### config.mk
export PLATFORM = asap7
export DESIGN_NAME = tile_scheduler
export DESIGN_NICKNAME = d
export VERILOG_FILES = /design/src/rtl/tile_scheduler.sv
export SDC_FILE = /design/constraint.sdc
export NUM_CORES = 1
export LEC_CHECK = 0
export BUFFER_PORTS_ARGS = -buffer_cell BUFx2_ASAP7_75t_R
export CAP_MARGIN = 0
export CORE_UTILIZATION = 46
export CORNER = TC
export CTS_BUF_LIST = BUFx4_ASAP7_75t_R BUFx8_ASAP7_75t_R
export DETAILED_ROUTE_END_ITERATION = 8
export PLACE_DENSITY = 0.69
export SLEW_MARGIN = 25
export SYNTH_ARGS = -nofsm -noshare
export SYNTH_HDL_FRONTEND = slang
export SYNTH_SLANG_ARGS = --single-unit
### constraint.sdc
# times in ps, capacitances in fF
create_clock -name clk -period 440 [get_ports clk]
set_input_delay 132 -clock clk [delete_from_list [all_inputs] [get_ports clk]]
set_output_delay 132 -clock clk [all_outputs]
set_load 3 [all_outputs]
### src/rtl/tile_scheduler.sv
// tile_scheduler: walks the screen tile by tile, issuing a clear pass, the tile's triangles,
// then a write-back request before advancing to the next tile.
module tile_scheduler #(
    parameter int TILES_X      = 20,
    parameter int TILES_Y      = 15,
    parameter int DONE_HOLDOFF = 2
) (
    input  logic        clk,
    input  logic        rst,
    input  logic        frame_start,
    output logic        busy,
    output logic        frame_done,
    input  logic        tri_valid,
    input  logic        tri_last,
    input  logic        tri_null,
    output logic        tri_ready,
    output logic        rend_start,
    output logic        rend_clear,
    input  logic        rend_done,
    output logic        wb_req,
    input  logic        wb_ack,
    output logic [5:0]  tile_x,
    output logic [5:0]  tile_y,
    output logic [15:0] tile_tri_cnt
);
    localparam int HW = DONE_HOLDOFF > 0 ? $clog2(DONE_HOLDOFF + 1) : 1;
    localparam logic [HW-1:0] HOLD = HW'(DONE_HOLDOFF);
    localparam logic [5:0] XL = 6'(TILES_X - 1);
    localparam logic [5:0] YL = 6'(TILES_Y - 1);

    typedef enum logic [2:0] {IDLE, CLEAR, CWAIT, FETCH, TWAIT, WB} state_t;

    state_t         state, state_n;
    logic [HW-1:0]  hold, hold_n;
    logic           last_q, last_n;
    logic [5:0]     x_n, y_n;
    logic [15:0]    cnt_n;
    logic           done_n;
    logic           hold_over;

    assign busy      = state != IDLE;
    assign wb_req    = state == WB;
    assign hold_over = hold == '0;

    always_comb begin
        state_n    = state;
        hold_n     = hold_over ? hold : hold - HW'(1);
        last_n     = last_q;
        x_n        = tile_x;
        y_n        = tile_y;
        cnt_n      = tile_tri_cnt;
        done_n     = 1'b0;
        tri_ready  = 1'b0;
        rend_start = 1'b0;
        rend_clear = 1'b0;
        unique case (state)
            IDLE: begin
                // a start arriving alongside the previous frame's done pulse is dropped
                if (frame_start && !frame_done) begin
                    x_n     = '0;
                    y_n     = '0;
                    state_n = CLEAR;
                end
            end
            CLEAR: begin
                if (rend_done) begin
                    rend_start = 1'b1;
                    rend_clear = 1'b1;
                    hold_n     = HOLD;
                    cnt_n      = '0;
                    state_n    = CWAIT;
                end
            end
            CWAIT: state_n = (hold_over && rend_done) ? FETCH : CWAIT;
            FETCH: begin
                if (tri_valid && rend_done) begin
                    tri_ready = 1'b1;
                    if (tri_null) begin
                        state_n = tri_last ? WB : FETCH;
                    end else begin
                        rend_start = 1'b1;
                        last_n     = tri_last;
                        cnt_n      = (tile_tri_cnt == 16'hFFFF) ? tile_tri_cnt : tile_tri_cnt + 16'd1;
                        hold_n     = HOLD;
                        state_n    = TWAIT;
                    end
                end
            end
            TWAIT: begin
                if (hold_over && rend_done)
                    state_n = last_q ? WB : FETCH;
            end
            WB: begin
                if (wb_ack) begin
                    if (tile_x == XL && tile_y == YL) begin
                        x_n     = '0;
                        y_n     = '0;
                        done_n  = 1'b1;
                        state_n = IDLE;
                    end else begin
                        x_n     = (tile_x == XL) ? 6'd0 : tile_x + 6'd1;
                        y_n     = (tile_x == XL) ? tile_y + 6'd1 : tile_y;
                        state_n = CLEAR;
                    end
                end
            end
            default: state_n = IDLE;
        endcase
    end

    always_ff @(posedge clk or posedge rst) begin
        if (rst) begin
            state        <= IDLE;
            hold         <= '0;
            last_q       <= 1'b0;
            tile_x       <= '0;
            tile_y       <= '0;
            tile_tri_cnt <= '0;
            frame_done   <= 1'b0;
        end else begin
            state        <= state_n;
            hold         <= hold_n;
            last_q       <= last_n;
            tile_x       <= x_n;
            tile_y       <= y_n;
            tile_tri_cnt <= cnt_n;
            frame_done   <= done_n;
        end
    end
endmodule

==> reports/results.tsv, run 1 <==
metric	value	unit
filler_free_cell_count_of_the_finished_design	390	
floorplan.initialDensity	48.09	%
layout_commonest_cell	INVx1_ASAP7_75t_R	
max_cap_viol_count	0	
cp-end-kind	output port	
layout_common_cells	INVx1_ASAP7_75t_R (46), BUFx2_ASAP7_75t_R (41), DFFASRHQNx1_ASAP7_75t_R (35), TIEHIx1_ASAP7_75t_R (35), OR3x1_ASAP7_75t_R (17)	
cts_hold_buffers	0	
dp_cells	382	
flow.area_growth_from_synthesis	21.11	%
distinct_cell_type_count_of_the_synthesized_netlist	31	
final_area	39.48	sq um
dpl.hpwl	491.1	um
hold_viol_final	0	
die_x	10.42	um
route.detailed.wl_per_inst	1.708	um
drt_iter0_drc	77	
ys_seq_elements	35	
cts-root-to-sink-buffers	2	
syn_area	32.60	sq um
fp.dieH	10.42	um
worstPathArrival	295	ps
timing.final.max_slew_violations	0	
clkLatencyLatePin	55	ps
overall_die_area	108.5	sq um
rsz0062_at_grt	false	
finalNetCount	337	
detailedRoute.firstPassIterationCount	4	
crit_path_max_fanout	12	
cts_tree	built	
cts_made_buffers	5	
route.final.wire_length	666	um
worst-slew-pin-transition	140.2	ps
design.portCount	42	
total_leakage_power	28.93	nW
post-layout-total-power	362.4	uW
globalplace.congestion	0.5408	
setup_violations	0	
synthesis.area_per_instance	0.1299	sq um
clock-sinks	35	
ys_seq_area_share	40.70	%
skew	3.326	ps
design.core.area	67.80	sq um
maximum_achievable_frequency	2344	MHz
worst_setup_hold_path_clk_slew	23	ps
run_status	completed	
port_buffers	41	
grt_pass1_wl	1.109	mm
route.antenna.remaining_nets	0	
power_density_over_cell_area	9178	nW/um^2
cts-htree-levels	2	
worst-setup-path-type	reg -> out	
grt_pass1_vias	2513	
drc	0	
relSlewSlack	56.18	%
finalCoreUtilization	58.24	%
post-route-min-period	426.7	ps
worstSetupStartpointType	register	
period_share	96.97	%
hold_path_class	reg -> reg	
number_of_antenna_cells_inserted	0	
vdd.ir_drop.worst	2569	uV
clock_tree.root_cell	BUFx4_ASAP7_75t_R	
vias	2626	
post-cts-setup-buffers	0	
synth-warning-count	1	
avgViaCountPerCell	6.733	
post_cts.resized_instances	0	
crit_required	308	ps
post_syn_instances	251	
grt_overflow	0	
placement.cell_area	38.53	sq um
rows	30	
final.setup.tns	0	ps
drive_gt1_share	26.36	%
grt_use_total	7.580	%
grt_max_degree	36	
==> through the flow <==
stage | hold WS (ps) | setup WS [ps]
3_3_place_gp | 60.68 | 25.26
5_1_grt | 62.50 | 0.9396
6_report | 61.26 | 13.31
4_1_cts | 61.08 | 13.88
2_1_floorplan | 57.15 | 28.61
3_5_place_dp | 61.72 | 22.77
==> registers in the layout (all words and copies together) (netlist names) <==
| register | flops |
|---|---|
| tile_tri_cnt | 16 |
| tile_x | 6 |
| tile_y | 6 |
| state | 3 |
| hold | 2 |
| frame_done | 1 |
| last_q | 1 |
==> final cells by class <==
class                           instances  area, sq um
Clock buffer                            7       0.8602
Clock inverter                          1      0.08748
Fill cell                             386        28.31
Inverter                               46        2.012
Multi-Input combinational cell        160        16.55
Sequential cell                        35        13.27
Tap cell                               60        1.750
Tie cell                               35        1.531
Timing Repair Buffer                   46        3.426
==> cell usage after synthesis (all sizes together) <==
cell type | number | area share (%)
NOR2 | 12 | 3.2
XNOR2 | 3 | 1.5
DFFASRHQN | 35 | 41
AOI22 | 2 | 0.89
INV | 46 | 6.2
NOR3 | 2 | 1.4
AND2 | 12 | 3.2
AO22 | 1 | 0.40
AND4 | 5 | 1.6
OR2 | 2 | 0.54
AND5 | 7 | 2.5
AO32 | 9 | 3.2
NAND3 | 2 | 0.98
BUF | 9 | 2.2
AOI21 | 6 | 2.1
AOI211 | 1 | 0.54
OA211 | 2 | 0.72
AO21 | 16 | 4.3
AO221 | 2 | 0.89
OR4 | 8 | 2.5
TIEHI | 1 | 0.13
OR5 | 7 | 2.5
NAND2 | 9 | 2.4
OR3 | 18 | 4.9
OA21 | 11 | 3.4
OAI21 | 9 | 3.2
AND3 | 14 | 3.8
==> critical path, stage by stage (launching register included) <==
cell and delay (ps):
DFFASRHQNx1_ASAP7_75t_R 107, NOR2x1_ASAP7_75t_R 46, NAND2x1_ASAP7_75t_R 31, INVx1_ASAP7_75t_R 24
BUFx2_ASAP7_75t_R 30
==> cells by family (layout without fill, tap and decap cells) <==
group                     Yosys count  count (layout)  share of synthesized area, %
AOI/OAI and AO/OA                  59              59                         19.77
xor gates and xnor gates            3               3                         1.476
buffers and inverters              55             100                         8.408
DFF                                35              35                         40.70
other                               1              35                        0.1342
and+or+nand+nor                    98              98                         29.52
==> final timing paths <==
| path | from | end | slack (ps) | cells after the start |
|---|---|---|---|---|
| min in group asynchronous | rst | tile_tri_cnt[14] | 108 | 3 |
| max reg2reg | tile_tri_cnt[0] | tile_tri_cnt[4] | 85 | 5 |
| min | hold[0] | hold[1] | 61 | 1 |
| min reg2reg | hold[0] | hold[1] | 61 | 1 |
| max | state[0] | wb_req | 13 | 4 |
| max in group asynchronous | rst | tile_tri_cnt[2] | 297 | 3 |
==> metal layers <==
layer	vias up	GRT usage (%)	wire length, um
M2	1450	16.60	257
M5	0	2.152	19
M4	26	2.587	57
M6	0	0	0
M7	-	0	0
M3	143	15.60	332
M1	1007	-	-
==> report_power, final <==
part	total, mW	switching (mW)	leakage, nW	internal [mW]
Combinational	0.184	0.105	22.6	0.0793
Clock	0.0694	0.0327	1.18	0.0367
Sequential	0.109	0.0228	5.17	0.0862
Note: power is estimated with default switching activity, not from simulation.
==> run 2: changes to the inputs <==
--- a/config.mk
+++ b/config.mk
@@ -5,13 +5,14 @@
 export SDC_FILE = /design/constraint.sdc
 export NUM_CORES = 1
 export LEC_CHECK = 0
+export ABC_AREA = 1
 export BUFFER_PORTS_ARGS = -buffer_cell BUFx2_ASAP7_75t_R
 export CAP_MARGIN = 0
 export CORE_UTILIZATION = 46
 export CORNER = TC
 export CTS_BUF_LIST = BUFx4_ASAP7_75t_R BUFx8_ASAP7_75t_R
 export DETAILED_ROUTE_END_ITERATION = 8
-export PLACE_DENSITY = 0.69
+export PLACE_DENSITY = 0.67
 export SLEW_MARGIN = 25
 export SYNTH_ARGS = -nofsm -noshare
 export SYNTH_HDL_FRONTEND = slang
==> run 2 against run 1 <==
Against the previous run: worst setup slack better by 14 ps; wire length is 12% higher; critical path depth is 1 higher; highest routed layer unchanged; via count is 6.3% higher; critical endpoint unchanged; die area is 21% higher; sequential share of layout area is 6.2 points lower; largest power group unchanged; cell area is 23% higher.
==> reports/results.tsv, run 2 <==
metric	value	unit	change
final_critical_path_setup_slack	27.44	ps	+14.13 ps
cts-root-to-sink-buffers	2		unchanged
crit_required	308	ps	about the same
most_flop_heavy_register	tile_tri_cnt		
worst_setup_hold_path_clk_slew	25	ps	+2 ps
grt_pass1_vias	2634		+4.8%
clock-sinks	35		unchanged
cell_taking_the_most_area_after_synthesis	DFFASRHQNx1_ASAP7_75t_R		
post-route-min-period	412.6	ps	-14.13 ps
port_buffers	41		unchanged
overall_die_area	131.8	sq um	+21%
syn_area	41.36	sq um	+27%
crit_path_top_delay_cell	DFFASRHQNx1_ASAP7_75t_R		
worst_hold_slack	61.84	ps	+0.5798 ps
detailedRoute.firstPassIterationCount	3		-1
timing.final.max_slew_violations	0		unchanged
max_cap_viol_count	0		unchanged
layout_common_cells	NAND2x1_ASAP7_75t_R (48), OAI21x1_ASAP7_75t_R (47), BUFx2_ASAP7_75t_R (41), INVx1_ASAP7_75t_R (40)		
finalNetCount	399		+18%
route.final.wire_length	744	um	+12%
hold_viol_final	0		unchanged
critical-path-top-delay-family	buffers and inverters		
worstPathArrival	281	ps	-14 ps
fp.dieH	11.48	um	+10%
cp.buffers_inverters	3		+1
design.core.area	86.75	sq um	+28%
number_of_antenna_cells_inserted	0		unchanged
skew	3.929	ps	+0.6028 ps
total_leakage_power	35.75	nW	+24%
period_share	93.76	%	-3.2 points
cts_tree	built		
reg_top3	tile_tri_cnt: 16 flops, tile_x: 6 flops, tile_y: 6 flops		
clock_tree.root_cell	BUFx4_ASAP7_75t_R		
hold_path_class	reg -> reg		
route.detailed.wl_per_inst	1.617	um	-5.3%
setup_violations	0		unchanged
design.portCount	42		unchanged
maximum_achievable_frequency	2424	MHz	+3.4%
source_of_the_worst_register_to_register_timing_path	state[1]		
post-synth-top-area-fraction	32.08	%	-8.6 points
run_status	completed		
launch_point_of_the_worst_hold_path	hold[0]		
asyncSetResetFlopFracSynth	100.0	%	unchanged
synthMostInstantiatedCell	NAND2x1_ASAP7_75t_R		
post_syn_instances	310		+24%
globalplace.congestion	0.5415		+0.13%
layout_commonest_cell	NAND2x1_ASAP7_75t_R		
rows	34		+13%
largest_reg_flops	16		unchanged
drive_gt1_share	27.04	%	+0.68 points
layout.filler_cells	514		+33%
post_cts.resized_instances	0		unchanged
cts_hold_buffers	0		unchanged
worstSetupStartpointType	register		
drt_iter0_drc	33		-57%
ys_seq_elements	35		unchanged
dp_slack	53.79	ps	+31.03 ps
synthesis.area_per_instance	0.1334	sq um	+2.7%
dp_cells	450		+18%
worst-setup-path-type	reg -> out		
dpl.hpwl	566.6	um	+15%
filler_free_cell_count_of_the_finished_design	460		+18%
vias	2792		+6.3%
cts_made_buffers	5		unchanged
synth-warning-count	1		unchanged
drc	0		unchanged
grt_use_total	7.043	%	-0.54 points
cts-htree-levels	2		unchanged
avgViaCountPerCell	6.070		-9.9%
route.antenna.remaining_nets	0		unchanged
floorplan.initialDensity	47.68	%	-0.41 points
final_area	48.42	sq um	+23%
slowest_delay	77	ps	-30 ps
flow.area_growth_from_synthesis	17.06	%	
grt_max_degree	36		unchanged
setup.worst_path.start	state[1]		
rsz0062_at_grt	false		
power_density_over_cell_area	7577	nW/um^2	-17%
ys_seq_area_share	32.08	%	-8.6 points
cp-end-kind	output port		
vdd.ir_drop.worst	2778	uV	+8.1%
post_synth_main_area_contributors	DFFASRHQNx1_ASAP7_75t_R (32%), OAI21x1_ASAP7_75t_R (13%), NAND2x1_ASAP7_75t_R (10%)		
placement.cell_area	47.43	sq um	+23%
relSlewSlack	64.41	%	+8.2 points
clkLatencyLatePin	56	ps	about the same
worst-slew-pin-transition	113.9	ps	-26.35 ps
netlist_top_cells_count	NAND2x1_ASAP7_75t_R (48), OAI21x1_ASAP7_75t_R (47), INVx1_ASAP7_75t_R (40)		
grt_overflow	0		unchanged
die_x	11.48	um	+10%
synthFlopType	DFFASRHQNx1_ASAP7_75t_R		
grt_pass1_wl	1.220	mm	+10%
crit_path_max_fanout	8		-4
timing.critical_path.cells	INVx2 -> NOR2x2 -> NAND2x2 -> INVx2 -> BUFx2		
final.setup.tns	0	ps	unchanged
worst_path_most_repeated_cell	INVx2_ASAP7_75t_R		
distinct_cell_type_count_of_the_synthesized_netlist	32		+3.2%
run 2: cell types whose count changed after synthesis, moves of 7 or more:
cell                 delta
NAND2x1_ASAP7_75t_R    +39
OAI21x1_ASAP7_75t_R    +38
NOR2x1_ASAP7_75t_R     +20
OR3x1_ASAP7_75t_R      -16
NAND3x1_ASAP7_75t_R    +13
XOR2x2_ASAP7_75t_R     +11
AO32x1_ASAP7_75t_R      -9
OA21x2_ASAP7_75t_R      -9
OR4x1_ASAP7_75t_R       -8
AND3x1_ASAP7_75t_R      -7
AND5x1_ASAP7_75t_R      -7
BUFx2_ASAP7_75t_R       -7
run 2: final timing paths:
| kind | depth (start not counted) | to | slack (ps) |
|---|---|---|---|
| max reg2reg | 8 | tile_tri_cnt[4] | 133 |
| min in group asynchronous | 3 | hold[0] | 109 |
| min | 1 | hold[1] | 62 |
| max | 5 | wb_req | 27 |
| min reg2reg | 1 | hold[1] | 62 |
| max in group asynchronous | 3 | tile_x[2] | 295 |
run 2: cell families (layout without fill, tap and decap cells):
kind of cell	count (synthesis)	in the layout	share of synthesized area [%]
xor+xnor	12	12	4.653
other cells	1	35	0.1057
compound gates	70	70	19.39
flops	35	35	32.08
buf+inv	55	103	7.543
simple gates	137	137	36.24
run 2: stage by stage:
step | power (mW) | utilization, %
after global placement | 0.3008 | 54.67
final | 0.3669 | 55.82
after global routing | 0.3824 | 55.82
after floorplan | 0.2817 | -
after CTS | 0.3653 | 55.61
after detailed placement | 0.3013 | 54.67
run 2: power by group:
group | switching (mW) | internal (mW)
registers | 0.0164 | 0.0768
logic | 0.143 | 0.0656
clock network | 0.0349 | 0.0297
run 2: timing repair:
action                     CTS  global route
setup endpoints to repair    0             1
hold endpoints to repair     0             0
setup buffers                0             2
run 2: per-layer routing:
metal	track usage, %	vias up	share of wire, %	wire length, um
M7	0	-	0	0
M6	0	0	0	0
M2	17.24	1546	42	316
M5	2.177	0	3.2	24
M3	13.13	115	46	345
M4	1.984	27	7.7	57
M1	-	1104	-	-
run 2: final cells by class:
| cell class | count | area (sq um) | area share, % |
|---|---|---|---|
| multi-input combinational | 219 | 24.93 | 51.49 |
| inverter | 47 | 2.231 | 4.607 |
| tap | 68 | 1.983 | 4.095 |
| clock inverter | 2 | 0.1312 | 0.2710 |
| clock buffer | 6 | 0.6853 | 1.415 |
| tie | 35 | 1.531 | 3.162 |
| timing repair buffer | 48 | 3.660 | 7.558 |
| sequential | 35 | 13.27 | 27.40 |
==> run 3: changes to the inputs <==
--- a/config.mk
+++ b/config.mk
@@ -6,13 +6,14 @@
 export NUM_CORES = 1
 export LEC_CHECK = 0
 export ABC_AREA = 1
-export BUFFER_PORTS_ARGS = -buffer_cell BUFx2_ASAP7_75t_R
+export BUFFER_PORTS_ARGS = -buffer_cell BUFx4_ASAP7_75t_R
 export CAP_MARGIN = 0
+export CELL_PAD_IN_SITES_DETAIL_PLACEMENT = 1
+export CELL_PAD_IN_SITES_GLOBAL_PLACEMENT = 1
 export CORE_UTILIZATION = 46
 export CORNER = TC
-export CTS_BUF_LIST = BUFx4_ASAP7_75t_R BUFx8_ASAP7_75t_R
 export DETAILED_ROUTE_END_ITERATION = 8
-export PLACE_DENSITY = 0.67
+export PLACE_DENSITY_LB_ADDON = 0.1
 export SLEW_MARGIN = 25
 export SYNTH_ARGS = -nofsm -noshare
 export SYNTH_HDL_FRONTEND = slang
==> run 3 against run 2 <==
Against the previous run: combinational power grew 3%; utilization grew 1.3 points; clock power shrank 4.2%; critical path depth is the same; worst setup slack lost 3.8 ps; first-iteration DRC count shrank 3.0%; count of clock-buffer cells in the layout grew 2; maximum frequency shrank 0.90%; final cell count is the same; non-clock buffer count is the same; hold slack gained 0.18 ps.
==> reports/results.tsv, run 3 (synthesized netlist as in run 2, its figures left out) <==
metric	value	unit	change
run_status	completed		
power_density_over_cell_area	7488	nW/um^2	-1.2%
filler_free_cell_count_of_the_finished_design	460		unchanged
drt_iter0_drc	32		-3.0%
drive_gt1_share	27.04	%	unchanged
design.portCount	42		unchanged
timing.final.max_slew_violations	0		unchanged
post_cts.resized_instances	0		unchanged
cts_made_buffers	5		unchanged
critical_path.endpoint	wb_req		
grt_max_degree	36		unchanged
cts_hold_buffers	0		unchanged
cts_tree	built		
dr_wl_m4	41	um	-28%
worst_hold_slack	62.03	ps	+0.1825 ps
cp.buffers_inverters	3		unchanged
clock_tree.root_cell	BUFx2_ASAP7_75t_R		
power.share.combinational	58.2	%	+1.2 points
worstSetupStartpointType	register		
max_cap_viol_count	0		unchanged
finalNetCount	399		unchanged
number_of_antenna_cells_inserted	0		unchanged
most_flop_heavy_register	tile_tri_cnt		
grt_pass1_vias	2799		+6.3%
design.core.area	86.75	sq um	unchanged
dr.max_layer_used	M5		
cp-end-kind	output port		
grt_overflow	0		unchanged
vdd.ir_drop.worst	2676	uV	-3.7%
area_of_the_multi_input_gates	24.93	sq um	unchanged
pwr-share-clk	16.7	%	-0.9 points
r2r_cells	8		unchanged
crit_path_max_fanout	8		unchanged
worst_setup_hold_path_clk_slew	33	ps	+9 ps
cts-root-to-sink-buffers	2		unchanged
timing.critical_path.cells	INVx2 -> NOR2x2 -> NAND2x2 -> INVx2 -> BUFx4		
port_buffers	41		unchanged
avgViaCountPerCell	6.087		+0.29%
dp_cells	450		unchanged
hold_path_class	reg -> reg		
switching_power	194.6	uW	about the same
skew	5.010	ps	+1.081 ps
flow.area_growth_from_synthesis	19.74	%	
layout_common_cells	NAND2x1_ASAP7_75t_R (48), OAI21x1_ASAP7_75t_R (47), BUFx4_ASAP7_75t_R (41), INVx1_ASAP7_75t_R (40)		
largest_reg_flops	16		unchanged
worstPathArrival	284	ps	+4 ps
swShare	52.47	%	-0.61 points
cell_internal_pwr	176.2	uW	+2.4%
grt_pass1_wl	1.338	mm	+9.7%
worst-slew-pin-transition	112.9	ps	-0.9516 ps
period_share	94.62	%	+0.85 points
clock-sinks	35		unchanged
layout.filler_cells	627		+22%
rows	34		unchanged
reg_top3	tile_tri_cnt: 16 flops, tile_x: 6 flops, tile_y: 6 flops		
detailedRoute.firstPassIterationCount	3		unchanged
total_leakage_power	39.05	nW	+9.2%
final.setup.tns	0	ps	unchanged
fp.dieH	11.48	um	unchanged
globalplace.congestion	0.5709		+5.4%
source_of_the_worst_register_to_register_timing_path	state[0]		
crit_required	308	ps	about the same
crit_path_top_delay_cell	DFFASRHQNx1_ASAP7_75t_R		
dpl.hpwl	637.3	um	+12%
m2Wirelength	296	um	-6.3%
m3RoutedLength	443	um	+28%
slowest_delay	79	ps	+2 ps
rsz0062_at_grt	false		
relSlewSlack	64.71	%	+0.30 points
worst_path_most_repeated_cell	INVx2_ASAP7_75t_R		
die_x	11.48	um	unchanged
post-layout-total-power	370.9	uW	+1.1%
post-route-min-period	416.3	ps	+3.758 ps
route.antenna.remaining_nets	0		unchanged
worst-path-stages	5		unchanged
vias	2800		+0.29%
drc	0		unchanged
cts-htree-levels	2		unchanged
timing.reg2reg.setup_slack	120	ps	-13 ps
floorplan.initialDensity	47.68	%	unchanged
hold_viol_final	0		unchanged
register_area	13.27	sq um	unchanged
launch_point_of_the_worst_hold_path	hold[0]		
route.detailed.wl_per_inst	1.757	um	+8.6%
post-cts-setup-buffers	0		unchanged
critical-path-top-delay-family	buffers and inverters		
setup_violations	0		unchanged
final_area	49.53	sq um	+2.3%
clkLatencyLatePin	53	ps	-3 ps
setup.worst_path.start	state[1]		
seqPwrFrac	25.1	%	-0.3 points
route.final.wire_length	808	um	+8.6%
maximum_achievable_frequency	2402	MHz	-0.90%
placement.cell_area	48.57	sq um	+2.4%
layout_commonest_cell	NAND2x1_ASAP7_75t_R		
r2r_endpoint	hold[0]		
worst-setup-path-type	reg -> out		
overall_die_area	131.8	sq um	unchanged
grt_use_total	7.741	%	+0.70 points
run 3: cell count changes in the layout (fill, tap and decap cells not counted), sizes merged:
cell / delta
BUF: +2
INV: -2
run 3: metal layers:
metal | vias up | global-route usage [%]
M2 | 1566 | 15.86
M1 | 1105 | -
M6 | 0 | 0
M7 | - | 0
M3 | 97 | 17.45
M4 | 32 | 1.924
M5 | 0 | 2.052
run 3: cell type report:
class	instances	area share, %
clock buffer	8	1.590
inverter	47	4.504
multi-input combinational	219	50.34
sequential	35	26.79
tap	68	4.004
tie	35	3.091
timing repair buffer	48	9.685
run 3: worst reg2reg max path, stage delays in order (launching register included):
cell and delay (ps):
DFFASRHQNx1_ASAP7_75t_R 72, BUFx3_ASAP7_75t_R 36, NOR3x2_ASAP7_75t_R 31, NAND2x1_ASAP7_75t_R 24, OAI21x1_ASAP7_75t_R 17, BUFx3_ASAP7_75t_R 38
INVx1_ASAP7_75t_R 16, BUFx3_ASAP7_75t_R 35, AND3x1_ASAP7_75t_R 35
run 3: per-stage QoR:
stage                     utilization (%)  worst slack (ps)
final                               57.09             23.69
after detailed placement            55.98             51.99
after global routing                57.09             12.11
after floorplan                         -             92.91
after global placement              55.98             52.67
after CTS                           56.89             2.314
run 3: worst min path at each step:
stage,endpoint,depth (start not counted)
floorplan,hold[1],1
global placement,hold[1],1
detailed placement,hold[1],1
CTS,hold[1],1
global route,hold[1],1
finish,hold[1],1
run 3: power by group through the flow:
stage | combinational [mW] | sequential, mW | clock [mW]
after floorplan | 0.189 | 0.0930 | 0
after global placement | 0.210 | 0.0964 | 0
after detailed placement | 0.212 | 0.0968 | 0
after CTS | 0.213 | 0.0947 | 0.0631
after global routing | 0.226 | 0.0942 | 0.0650
final | 0.216 | 0.0932 | 0.0619
